$ cat src/rtl/uart_rx.sv
// uart_rx: 8N1 UART receiver, LSB first, mid-bit sampling with a one-cycle byte strobe.
// Revision: 1.0
`default_nettype none

module uart_rx #(
    parameter int c_CYCLES_PER_BIT = 434
) (
    input  logic       i_CLK,
    input  logic       i_RST_N,
    input  logic       i_SERIAL_DATA,
    output logic [7:0] o_DATA_RX,
    output logic       o_RX_DATA_VALID,
    output logic       o_FRAME_ERR
);

    localparam int CW = $clog2(c_CYCLES_PER_BIT);
    localparam logic [CW-1:0] c_LAST = CW'(c_CYCLES_PER_BIT - 1);
    localparam logic [CW-1:0] c_HALF = CW'((c_CYCLES_PER_BIT - 1) / 2);

    typedef enum logic [2:0] {
        S_IDLE    = 3'd0,
        S_START   = 3'd1,
        S_DATA    = 3'd2,
        S_STOP    = 3'd3,
        S_CLEANUP = 3'd4
    } state_t;

    state_t          r_state;
    state_t          w_next_state;
    logic [CW-1:0]   r_cnt;
    logic [2:0]      r_bit_idx;
    logic            r_rx_meta;
    logic            r_rx_s;
    logic            r_armed;
    logic            w_bit_done;
    logic            w_stop_sample;

    assign w_bit_done    = (r_cnt == c_LAST);
    assign w_stop_sample = (r_state == S_STOP) && w_bit_done;

    always_ff @(posedge i_CLK or negedge i_RST_N) begin
        if (!i_RST_N) begin
            r_rx_meta <= 1'b1;
            r_rx_s    <= 1'b1;
        end else begin
            r_rx_meta <= i_SERIAL_DATA;
            r_rx_s    <= r_rx_meta;
        end
    end

    always_ff @(posedge i_CLK or negedge i_RST_N) begin
        if (!i_RST_N) begin
            r_state <= S_IDLE;
        end else begin
            r_state <= w_next_state;
        end
    end

    always_comb begin
        w_next_state = r_state;
        case (r_state)
            S_IDLE: begin
                if (!r_rx_s && r_armed) w_next_state = S_START;
            end
            S_START: begin
                if (r_cnt == c_HALF) w_next_state = r_rx_s ? S_IDLE : S_DATA;
            end
            S_DATA: begin
                if (w_bit_done && (r_bit_idx == 3'd7)) w_next_state = S_STOP;
            end
            S_STOP: begin
                if (w_bit_done) w_next_state = S_CLEANUP;
            end
            S_CLEANUP: begin
                w_next_state = S_IDLE;
            end
            default: begin
                w_next_state = S_IDLE;
            end
        endcase
    end

    // Counter restarts on every state change and on each data-bit sample.
    always_ff @(posedge i_CLK or negedge i_RST_N) begin
        if (!i_RST_N) begin
            r_cnt <= '0;
        end else if ((w_next_state != r_state) || (r_state == S_IDLE) ||
                     ((r_state == S_DATA) && w_bit_done)) begin
            r_cnt <= '0;
        end else begin
            r_cnt <= r_cnt + 1'b1;
        end
    end

    always_ff @(posedge i_CLK or negedge i_RST_N) begin
        if (!i_RST_N) begin
            r_bit_idx <= 3'd0;
            o_DATA_RX <= 8'h00;
        end else if (r_state == S_START) begin
            r_bit_idx <= 3'd0;
        end else if ((r_state == S_DATA) && w_bit_done) begin
            o_DATA_RX[r_bit_idx] <= r_rx_s;
            r_bit_idx            <= r_bit_idx + 3'd1;
        end
    end

    always_ff @(posedge i_CLK or negedge i_RST_N) begin
        if (!i_RST_N) begin
            o_RX_DATA_VALID <= 1'b0;
            o_FRAME_ERR     <= 1'b0;
        end else begin
            o_RX_DATA_VALID <= w_stop_sample && r_rx_s;
            o_FRAME_ERR     <= w_stop_sample && !r_rx_s;
        end
    end

    // A frame error disarms the receiver until the line returns high, so a
    // held-low break produces one error rather than a stream of null frames.
    always_ff @(posedge i_CLK or negedge i_RST_N) begin
        if (!i_RST_N) begin
            r_armed <= 1'b1;
        end else if (w_stop_sample && !r_rx_s) begin
            r_armed <= 1'b0;
        end else if (r_rx_s) begin
            r_armed <= 1'b1;
        end
    end

endmodule

`default_nettype wire

$ cat config.mk
export PLATFORM = asap7
export DESIGN_NAME = uart_rx
export DESIGN_NICKNAME = d
export VERILOG_FILES = /design/src/rtl/uart_rx.sv
export SDC_FILE = /design/constraint.sdc
export NUM_CORES = 1
export LEC_CHECK = 0
export ABC_AREA = 1
export BUFFER_PORTS_ARGS = -buffer_cell BUFx2_ASAP7_75t_R
export CORE_UTILIZATION = 50
export CORNER = TC
export DETAILED_ROUTE_END_ITERATION = 10
export PLACE_DENSITY = 0.75
export SYNTH_ARGS = -nofsm -noshare
export SYNTH_HDL_FRONTEND = slang
export SYNTH_SLANG_ARGS = --single-unit
$ cat constraint.sdc
# times in ps, capacitances in fF
create_clock -name i_CLK -period 270 [get_ports i_CLK]
set_input_delay 27 -clock i_CLK [delete_from_list [all_inputs] [get_ports i_CLK]]
set_output_delay 27 -clock i_CLK [all_outputs]
set_load 0.5 [all_outputs]
==> flow_summary.json, run 1 <==
{
  "pwr-share-clk": 0.197,
  "switchingPower_mw": 0.0989,
  "power_density_nw_per_um2": 8750,
  "cts_sinks": 28,
  "path_class": "flop to flop",
  "die_y_um": 8.75,
  "grtUsageTotal": 0.0598,
  "yosysMostFrequentCell": "DFFASRHQNx1",
  "hold_violations": 0,
  "setup_viol": 0,
  "reg2reg_slack_ps": 7,
  "ys_seq_area_frac": 0.466,
  "cts-htree-levels": 1,
  "via_count": 1458,
  "r2r_start": "r_cnt[2]",
  "r2r_cells": 9,
  "crit_buf_inv": 3,
  "synth_area_leaders": "DFFASRHQNx1 (47%), NOR2x1 (10%), AOI21x1 (8.2%)",
  "slew-limit-headroom": 0.613,
  "ant_nets": 0,
  "drc": 0,
  "crit_chain": "INVx1, OR3x1, NOR2x2, NAND2x2, INVx2, NOR2x1, OAI21x1, BUFx6f, NOR2x1",
  "ys_seq_elements": 28,
  "power_mw": 0.253,
  "tns_ps": 0,
  "ys_types": 20,
  "p_sw_frac": 0.390,
  "initial_core_util": 0.525,
  "yosys_most_used_dff": "DFFASRHQNx1",
  "viasPerCell": 5.19,
  "async_flop_share": 1.00,
  "max_stage_delay_ps": 79,
  "portBuffers": 12,
  "core-area_um2": 43.4,
  "crit_family": "simple AND/OR/NAND/NOR gates",
  "crit_path_max_fanout": 9,
  "io_pins": 13,
  "synth_top_area_cell": "DFFASRHQNx1",
  "place.gp.congestion": 0.495,
  "diodes": 0,
  "fmax_ghz": 3.80,
  "grt_setup_unrepaired": "yes",
  "min_period_over_period": 0.975,
  "synth_top_area_frac": 0.466,
  "min_period_ps": 263,
  "dr.pass1.iters": 2,
  "die_area_um2": 76.5,
  "worstPathRequired_ps": 305,
  "drtIter0Drc": 19,
  "clock_skew_ps": 6.83,
  "start_kind": "flop",
  "hpwl_um": 275,
  "arrival_ps": 299,
  "cts_buffer_depth": 2,
  "placementRows": 24,
  "cp-startpoint": "r_cnt[2]",
  "overflow": 0,
  "tritoncts.num_buffers": 3,
  "syn-cell-area_um2": 22.8,
  "avgRoutedWirePerCell_um": 1.20,
  "clkTransAtPathRegs_ps": 49,
  "crit_path_end_kind": "flop",
  "status": "finished clean",
  "vdd.ir_drop.worst_uv": 2250,
  "root_buffer": "BUFx2",
  "worst_slack_ps": 6.68,
  "path_depth": 9,
  "synth.top_cells.by_count": "DFFASRHQNx1 (28), INVx1 (27), NOR2x1 (26), AOI21x1 (16), NAND2x1 (11)",
  "die_x_um": 8.75,
  "postSynthCellCount": 162,
  "area_delta_synth_final_pct": 27.3,
  "cp_common_cell": "NOR2x1",
  "grt_max_degree": 29,
  "hold_class": "primary input to async pin",
  "sequentialPowerShare": 0.401,
  "intPower_mw": 0.155,
  "combPwrFrac": 0.402,
  "r2r_end": "r_cnt[8]",
  "worst_pin_slew_ps": 124,
  "p_leak_nw": 22.3,
  "clock_latency_ps": 53,
  "post-place-ws_ps": 9.10,
  "crit_path_top_delay_cell": "DFFASRHQNx1",
  "layout-drive-gt1-share": 0.296,
  "cts_tree": "done",
  "grt_pass1_vias": 1408,
  "grt_pass1_wl_um": 603,
  "ys_warn_count": 1,
  "slew_viol_final": 0,
  "max_cap_viol_count": 0,
  "routed_wl_um": 337,
  "nets": 237,
  "synth_area_per_cell_um2": 0.140
}
metal layers:
layer,track usage,share of wire,wire [µm],up-vias
M1,-,-,-,613
M2,0.129,0.38,128,790
M3,0.129,0.54,181,46
M4,0.0134,0.059,20,9
M5,0.0191,0.018,6,0
M6,0,0,0,0
M7,0,0,0,-
final cells by class:
cell class / instances / area, µm²
Clock buffer: 3 / 0.219
Clock inverter: 1 / 0.0729
Fill cell: 266 / 14.4
Inverter: 31 / 1.41
Multi-Input combinational cell: 101 / 10.6
Sequential cell: 28 / 10.6
Tap cell: 48 / 1.40
Tie cell: 28 / 1.22
Timing Repair Buffer: 41 / 3.41
layout by cell type (no fill, tap or decap):
| cell | n |
|---|---|
| XOR2x2 | 6 |
| NAND3x1 | 4 |
| BUFx3 | 24 |
| AND4x1 | 2 |
| BUFx2 | 19 |
| NOR2x2 | 1 |
| NAND2x2 | 2 |
| AND3x1 | 4 |
| NOR2x1 | 26 |
| BUFx6f | 1 |
| INVx2 | 4 |
| TIEHIx1 | 28 |
| NOR3x1 | 3 |
| AOI21x1 | 16 |
| AND2x2 | 10 |
| DFFASRHQNx1 | 28 |
| OR3x2 | 1 |
| INVx1 | 27 |
| OR3x1 | 4 |
| OAI21x1 | 5 |
| INVx3 | 1 |
| NAND2x1 | 11 |
| AO21x1 | 6 |
repair_timing:
| item | 4_1_cts | 5_1_grt |
|---|---|---|
| hold buffers | 4 | 0 |
| gates resized for setup | 0 | 0 |
| endpoints found under the hold margin | 26 | 0 |
| setup buffers | 0 | 1 |
| endpoints found under the setup margin | 0 | 13 |
how the worst max path moves through the flow:
stage	to	slack, ps
after floorplan	r_cnt[0]	-3
after global placement	r_bit_idx[1]	14
after detailed placement	o_DATA_RX[2]	9
after CTS	r_cnt[3]	3
after global routing	r_cnt[3]	-5
final	r_cnt[8]	7
sequential cells by signal (all words and copies together) (netlist names):
name,cells
r_rx_meta,1
r_state,3
o_RX_DATA_VALID,1
o_FRAME_ERR,1
o_DATA_RX,8
r_rx_s,1
r_armed,1
r_cnt,9
r_bit_idx,3
cell families (layout without fill, tap and decap cells):
family,after synthesis,in the layout,share of synthesized area
AND/OR/NAND/NOR,68,68,0.293
buffers and inverters,32,76,0.0653
flip-flops,28,28,0.466
AO/OA/AOI/OAI,27,27,0.131
XOR/XNOR,6,6,0.0423
other,1,28,0.00192
stage by stage:
| step | instances | utilization | hold slack [ps] | instance area (µm²) |
|---|---|---|---|---|
| 4_1_cts | 280 | 0.666 | 1.72 | 28.9 |
| 3_3_place_gp | 272 | 0.652 | 32.4 | 28.3 |
| 5_1_grt | 281 | 0.668 | 2.53 | 29.0 |
| 2_1_floorplan | 189 | - | 0.332 | 23.9 |
| 3_5_place_dp | 272 | 0.652 | 32.5 | 28.3 |
| 6_report | 281 | 0.668 | 1.84 | 29.0 |
power groups by stage:
stage,clock [mW],combinational (mW),sequential (mW)
global route,0.0541,0.107,0.103
floorplan,0,0.0597,0.107
finish,0.0498,0.102,0.102
detailed placement,0,0.0978,0.105
CTS,0.0519,0.0996,0.102
global placement,0,0.0972,0.105
Note: power is estimated with default switching activity, not from simulation.
==> run 2, diff against run 1 <==
--- a/config.mk
+++ b/config.mk
@@ -5,12 +5,13 @@
 export SDC_FILE = /design/constraint.sdc
 export NUM_CORES = 1
 export LEC_CHECK = 0
-export ABC_AREA = 1
 export BUFFER_PORTS_ARGS = -buffer_cell BUFx2_ASAP7_75t_R
 export CORE_UTILIZATION = 50
 export CORNER = TC
 export DETAILED_ROUTE_END_ITERATION = 10
+export GPL_TIMING_DRIVEN = 0
 export PLACE_DENSITY = 0.75
+export SETUP_SLACK_MARGIN = 10.0
 export SYNTH_ARGS = -nofsm -noshare
 export SYNTH_HDL_FRONTEND = slang
 export SYNTH_SLANG_ARGS = --single-unit
==> flow_summary.json, run 2 <==
{
  "drc": 0,
  "pwr-share-clk": 0.201,
  "min_period_over_period": 1.03,
  "tns_ps": -33.6,
  "placementRows": 24,
  "crit_path_end_kind": "flop",
  "fill_cells": 219,
  "syn-cell-area_um2": 21.9,
  "synth.top_cells.by_count": "DFFASRHQNx1 (28), INVx1 (23), OR3x1 (15), AND2x2 (10), NAND2x1 (10)",
  "avgRoutedWirePerCell_um": 1.43,
  "min_period_ps": 277,
  "p_leak_nw": 24.0,
  "ant_nets": 0,
  "ys_types": 24,
  "drtIter0Drc": 10,
  "crit_end": "r_cnt[8]",
  "worst_pin_slew_ps": 128,
  "yosys_most_used_dff": "DFFASRHQNx1",
  "fmax_ghz": 3.60,
  "layout-drive-gt1-share": 0.377,
  "power_density_nw_per_um2": 8910,
  "tritoncts.num_buffers": 3,
  "ys_seq_area_frac": 0.484,
  "routed_wl_um": 387,
  "arrival_ps": 320,
  "root_buffer": "BUFx2",
  "slew_viol_final": 0,
  "clkTransAtPathRegs_ps": 47,
  "r2r_cells": 6,
  "combPwrFrac": 0.393,
  "die_area_um2": 74.3,
  "top_regs": "r_cnt (9), o_DATA_RX (8)",
  "largest_reg_flops": 9,
  "cp-startpoint": "r_cnt[4]",
  "sequentialPowerShare": 0.406,
  "wirelength_m2_um": 143,
  "slew-limit-headroom": 0.599,
  "worstPathRequired_ps": 313,
  "grt_pass1_wl_um": 644,
  "reg2reg_slack_ps": -7,
  "initial_core_util": 0.514,
  "via_count": 1584,
  "core-area_um2": 42.7,
  "async_flop_share": 1.00,
  "dr.pass1.iters": 3,
  "grt_max_degree": 29,
  "final_core_util": 0.664,
  "wl_m3_um": 208,
  "dp_cells": 241,
  "status": "complete, but fails checks",
  "largest-register": "r_cnt",
  "failed_checks": "setup timing",
  "crit_path_max_fanout": 3,
  "switchingPower_mw": 0.0913,
  "vdd.ir_drop.worst_uv": 2490,
  "area_delta_synth_final_pct": 29.2,
  "synth_area_leaders": "DFFASRHQNx1 (48%), OR3x1 (6.0%), INVx1 (4.6%)",
  "hold_class": "primary input to async pin",
  "power_mw": 0.252,
  "max_cap_viol_count": 0,
  "hpwl_um": 267,
  "cts_tree": "done",
  "cts_buffer_depth": 2,
  "p_sw_frac": 0.362,
  "layout_common_cells": "DFFASRHQNx1 (28), TIEHIx1 (28), BUFx3 (25), INVx1 (23), BUFx2 (19)",
  "intPower_mw": 0.161,
  "overflow": 0,
  "grtUsageTotal": 0.0652,
  "die_x_um": 8.62,
  "hold_ws_ps": 1.64,
  "nets": 227,
  "clock_skew_ps": 5.75,
  "cts_sinks": 28,
  "r2r_start": "r_cnt[4]",
  "synth_top_area_cell": "DFFASRHQNx1",
  "wl_m4_um": 24,
  "ys_seq_elements": 28,
  "synth_top_area_frac": 0.484,
  "clock_latency_ps": 53,
  "hold_violations": 0,
  "postSynthCellCount": 154,
  "die_y_um": 8.62,
  "yosysMostFrequentCell": "DFFASRHQNx1",
  "r2r_end": "r_cnt[8]",
  "instances_no_fill": 271,
  "grt_setup_unrepaired": "yes",
  "place.gp.congestion": 0.488,
  "ys_warn_count": 1,
  "diodes": 0,
  "setup_viol": 10,
  "cts-htree-levels": 1,
  "synth_area_per_cell_um2": 0.142,
  "io_pins": 13,
  "portBuffers": 12,
  "grt_pass1_vias": 1444,
  "viasPerCell": 5.85,
  "path_class": "flop to flop",
  "start_kind": "flop",
  "worst_slack_ps": -7.45
}
## run 2: cell types whose count changed in the layout (fill, tap and decap cells not counted), sizes merged, moves of 4 or more
| cell | previous run | this run |
|---|---|---|
| OA21 | 0 | 8 |
| OR2 | 0 | 5 |
| AND3 | 4 | 9 |
| NAND3 | 4 | 0 |
| BUF | 44 | 49 |
| INV | 32 | 24 |
| OR4 | 0 | 4 |
| XOR2 | 6 | 2 |
| AOI21 | 16 | 0 |
| NOR2 | 27 | 9 |
| AO21 | 6 | 1 |
| OR3 | 5 | 15 |
## run 2: final cells by class
class | instances | area, µm² | area share
clock inverters | 1 | 0.0729 | 0.00257
clock buffers | 3 | 0.219 | 0.00772
inverters | 23 | 1.01 | 0.0355
tie cells | 28 | 1.22 | 0.0432
well taps | 48 | 1.40 | 0.0494
plain buffers | 8 | 0.991 | 0.0350
repair buffers | 38 | 3.09 | 0.109
multi-input cells | 94 | 9.71 | 0.343
flip-flops and latches | 28 | 10.6 | 0.375
## run 2: layer usage
layer  GRT usage  share of wire
M2         0.144           0.37
M3         0.138           0.54
M4        0.0114          0.062
M5        0.0211          0.026
M6             0              0
M7             0              0
## run 2: through the flow
step | cell area [µm²] | worst slack (ps)
after floorplan | 23.1 | -5.52
after global placement | 25.4 | -12.1
after detailed placement | 25.4 | -17.9
after CTS | 27.6 | -8.62
after global routing | 28.3 | -11.4
final | 28.3 | -7.45
## run 2: how the worst min path moves through the flow
stage / slack (ps) / depth (start not counted) / to
floorplan: 0.3 / 0 / r_armed
global placement: 33 / 1 / r_rx_meta
detailed placement: 33 / 1 / r_rx_meta
CTS: 4 / 2 / r_cnt[3]
global route: 3 / 2 / r_cnt[3]
finish: 2 / 2 / r_cnt[3]
## run 2: what timing repair did
item | in CTS | in global routing
hold buffers | 4 | 0
pin swaps | 12 | 5
setup endpoints to repair | 15 | 15
endpoints found under the hold margin | 26 | 0
cloned | 0 | 0
setup buffers | 14 | 8
resized for setup | 5 | 2
## run 2: cells by family after synthesis
family          share of synthesized area
compound gates                      0.104
simple gates                        0.299
flops                               0.484
other cells                       0.00199
buf+inv                            0.0818
xor+xnor                           0.0293
## run 2: critical path, stage by stage, from the launching register on
cell         delay [ps]
DFFASRHQNx1          78
BUFx3                27
OR5x2                48
OR2x2                28
OR3x1                32
XOR2x2               34
AND2x2               20
## run 2: power by group through the flow
| stage | Combinational (mW) | Clock (mW) | Sequential, mW |
|---|---|---|---|
| after floorplan | 0.0652 | 0 | 0.106 |
| after global placement | 0.0718 | 0 | 0.107 |
| after detailed placement | 0.0733 | 0 | 0.108 |
| after CTS | 0.0960 | 0.0514 | 0.102 |
| after global routing | 0.102 | 0.0543 | 0.103 |
| final | 0.0991 | 0.0509 | 0.102 |
==> run 3, diff against run 2 <==
--- a/config.mk
+++ b/config.mk
@@ -11,6 +11,7 @@
 export DETAILED_ROUTE_END_ITERATION = 10
 export GPL_TIMING_DRIVEN = 0
 export PLACE_DENSITY = 0.75
+export REMOVE_ABC_BUFFERS = 1
 export SETUP_SLACK_MARGIN = 10.0
 export SYNTH_ARGS = -nofsm -noshare
 export SYNTH_HDL_FRONTEND = slang
==> flow_summary.json, run 3 (same netlist as run 2, synthesis figures left out) <==
{
  "crit_path_max_fanout": 3,
  "path_depth": 6,
  "portBuffers": 12,
  "hold_violations": 0,
  "max_cap_viol_count": 0,
  "crit_family": "simple AND/OR/NAND/NOR gates",
  "tritoncts.num_buffers": 3,
  "avgRoutedWirePerCell_um": 1.42,
  "start_kind": "flop",
  "failed_checks": "setup timing",
  "layout_common_cells": "DFFASRHQNx1 (28), TIEHIx1 (28), BUFx3 (25), INVx1 (23), BUFx2 (19)",
  "via_count": 1549,
  "largest-register": "r_cnt",
  "layout-drive-gt1-share": 0.376,
  "fmax_ghz": 3.54,
  "clock_skew_ps": 6.26,
  "cts_sinks": 28,
  "grt_pass1_wl_um": 642,
  "min_period_over_period": 1.04,
  "hpwl_um": 260,
  "clock_latency_ps": 53,
  "place_area_um2": 24.6,
  "wl_m4_um": 30,
  "sequentialPowerShare": 0.433,
  "intPower_mw": 0.163,
  "ant_nets": 0,
  "root_buffer": "BUFx2",
  "initial_core_util": 0.514,
  "switchingPower_mw": 0.0896,
  "path_class": "flop to flop",
  "p_sw_frac": 0.354,
  "vdd.ir_drop.worst_uv": 2290,
  "design_area_um2": 27.6,
  "worst_pin_slew_ps": 129,
  "nets": 222,
  "drc": 0,
  "wl_m3_um": 205,
  "grtUsageTotal": 0.0646,
  "worst_slack_ps": -12.1,
  "min_period_ps": 282,
  "grt-busiest-layer": "M3",
  "m4_usage": 0.0158,
  "arrival_ps": 321,
  "slew-limit-headroom": 0.598,
  "wirelength_m2_um": 133,
  "area_delta_synth_final_pct": 25.9,
  "r2r_cells": 6,
  "power_mw": 0.253,
  "overflow": 0,
  "diodes": 0,
  "clkTransAtPathRegs_ps": 47,
  "cts_tree": "done",
  "use_m3": 0.143,
  "crit_path_end_kind": "flop",
  "slew_viol_final": 0,
  "placementRows": 24,
  "p_leak_nw": 22.0,
  "crit_chain": "BUFx3, OR5x2, OR2x2, OR3x1, XOR2x2, AND2x2",
  "setup_viol": 2,
  "dr.pass1.iters": 3,
  "crit_buf_inv": 1,
  "largest_reg_flops": 9,
  "reg2reg_slack_ps": -12,
  "crit_path_top_delay_cell": "DFFASRHQNx1",
  "power_density_nw_per_um2": 9160,
  "die_x_um": 8.62,
  "place.gp.congestion": 0.507,
  "hold_class": "primary input to async pin",
  "status": "complete, but fails checks",
  "grt_setup_unrepaired": "yes",
  "io_pins": 13,
  "top_regs": "r_cnt (9), o_DATA_RX (8)",
  "max_stage_delay_ps": 76,
  "grt_max_degree": 29,
  "die_y_um": 8.62,
  "combPwrFrac": 0.373,
  "grt_pass1_vias": 1498,
  "pwr-share-clk": 0.195,
  "post-place-ws_ps": -35.5,
  "core-area_um2": 42.7,
  "cts-htree-levels": 1,
  "routed_wl_um": 379,
  "cts_buffer_depth": 2,
  "r2r_end": "r_cnt[8]",
  "worstPathRequired_ps": 309,
  "die_area_um2": 74.3,
  "fill_cells": 213,
  "drtIter0Drc": 31,
  "r2r_start": "r_cnt[4]",
  "grt.m2_usage": 0.132,
  "viasPerCell": 5.82
}
## run 3: cell count changes in the layout (fill, tap and decap cells not counted)
cell    before  now
OR4x1        4    3
NOR2x1       8    9
OR3x1       15   12
OR3x2        0    3
BUFx6f       5    0
OR4x2        0    1
NOR2x2       1    0
## run 3: worst max path at each step
stage / from / end
6_report: r_cnt[4] / r_cnt[8]
5_1_grt: r_cnt[4] / r_cnt[8]
4_1_cts: r_cnt[4] / r_cnt[8]
3_5_place_dp: r_cnt[4] / o_DATA_RX[6]
3_3_place_gp: r_cnt[7] / o_DATA_RX[6]
2_1_floorplan: r_cnt[7] / o_DATA_RX[6]
## run 3: area by class of cell
class | instances | area, µm² | share of cell area
sequential | 28 | 10.6 | 0.385
multi-input combinational | 94 | 9.71 | 0.352
timing repair buffer | 41 | 3.35 | 0.122
tap | 48 | 1.40 | 0.0507
tie | 28 | 1.22 | 0.0444
inverter | 23 | 1.01 | 0.0365
clock buffer | 3 | 0.219 | 0.00792
clock inverter | 1 | 0.0729 | 0.00264
## run 3: power groups by stage
| stage | combinational, mW | sequential (mW) | clock, mW |
|---|---|---|---|
| finish | 0.0943 | 0.109 | 0.0492 |
| global route | 0.0980 | 0.110 | 0.0530 |
| CTS | 0.0829 | 0.110 | 0.0506 |
| detailed placement | 0.0518 | 0.120 | 0 |
| global placement | 0.0505 | 0.120 | 0 |
| floorplan | 0.0455 | 0.118 | 0 |
## run 3: worst reg2reg max path, stage delays in order (launching register included)
cell and delay (ps):
DFFASRHQNx1 76, BUFx3 27, OR5x2 52, OR2x2 27
OR3x1 34, XOR2x2 35, AND2x2 19
## run 3: repair_timing
| item | in CTS | in global routing |
|---|---|---|
| resized for setup | 4 | 1 |
| endpoints found under the hold margin | 26 | 0 |
| pin swaps | 12 | 16 |
| hold buffers | 4 | 0 |
| setup endpoints to repair | 17 | 16 |
| setup buffers | 17 | 8 |
## run 3: metrics by stage
stage / hold WS, ps / cells / utilization / setup TNS [ps]
detailed placement: 32.8 / 233 / 0.576 / -311
global route: 3.65 / 266 / 0.647 / -52.9
CTS: 2.46 / 258 / 0.630 / -20.2
floorplan: 0.332 / 173 / - / -113
finish: 1.52 / 266 / 0.647 / -13.2
global placement: 32.7 / 233 / 0.576 / -258
## run 3: layer usage
metal  share of wire  vias up
M7                 0        -
M6                 0        0
M5             0.024        2
M4             0.079       13
M3              0.54       87
M2              0.35      842
M1                 -      605
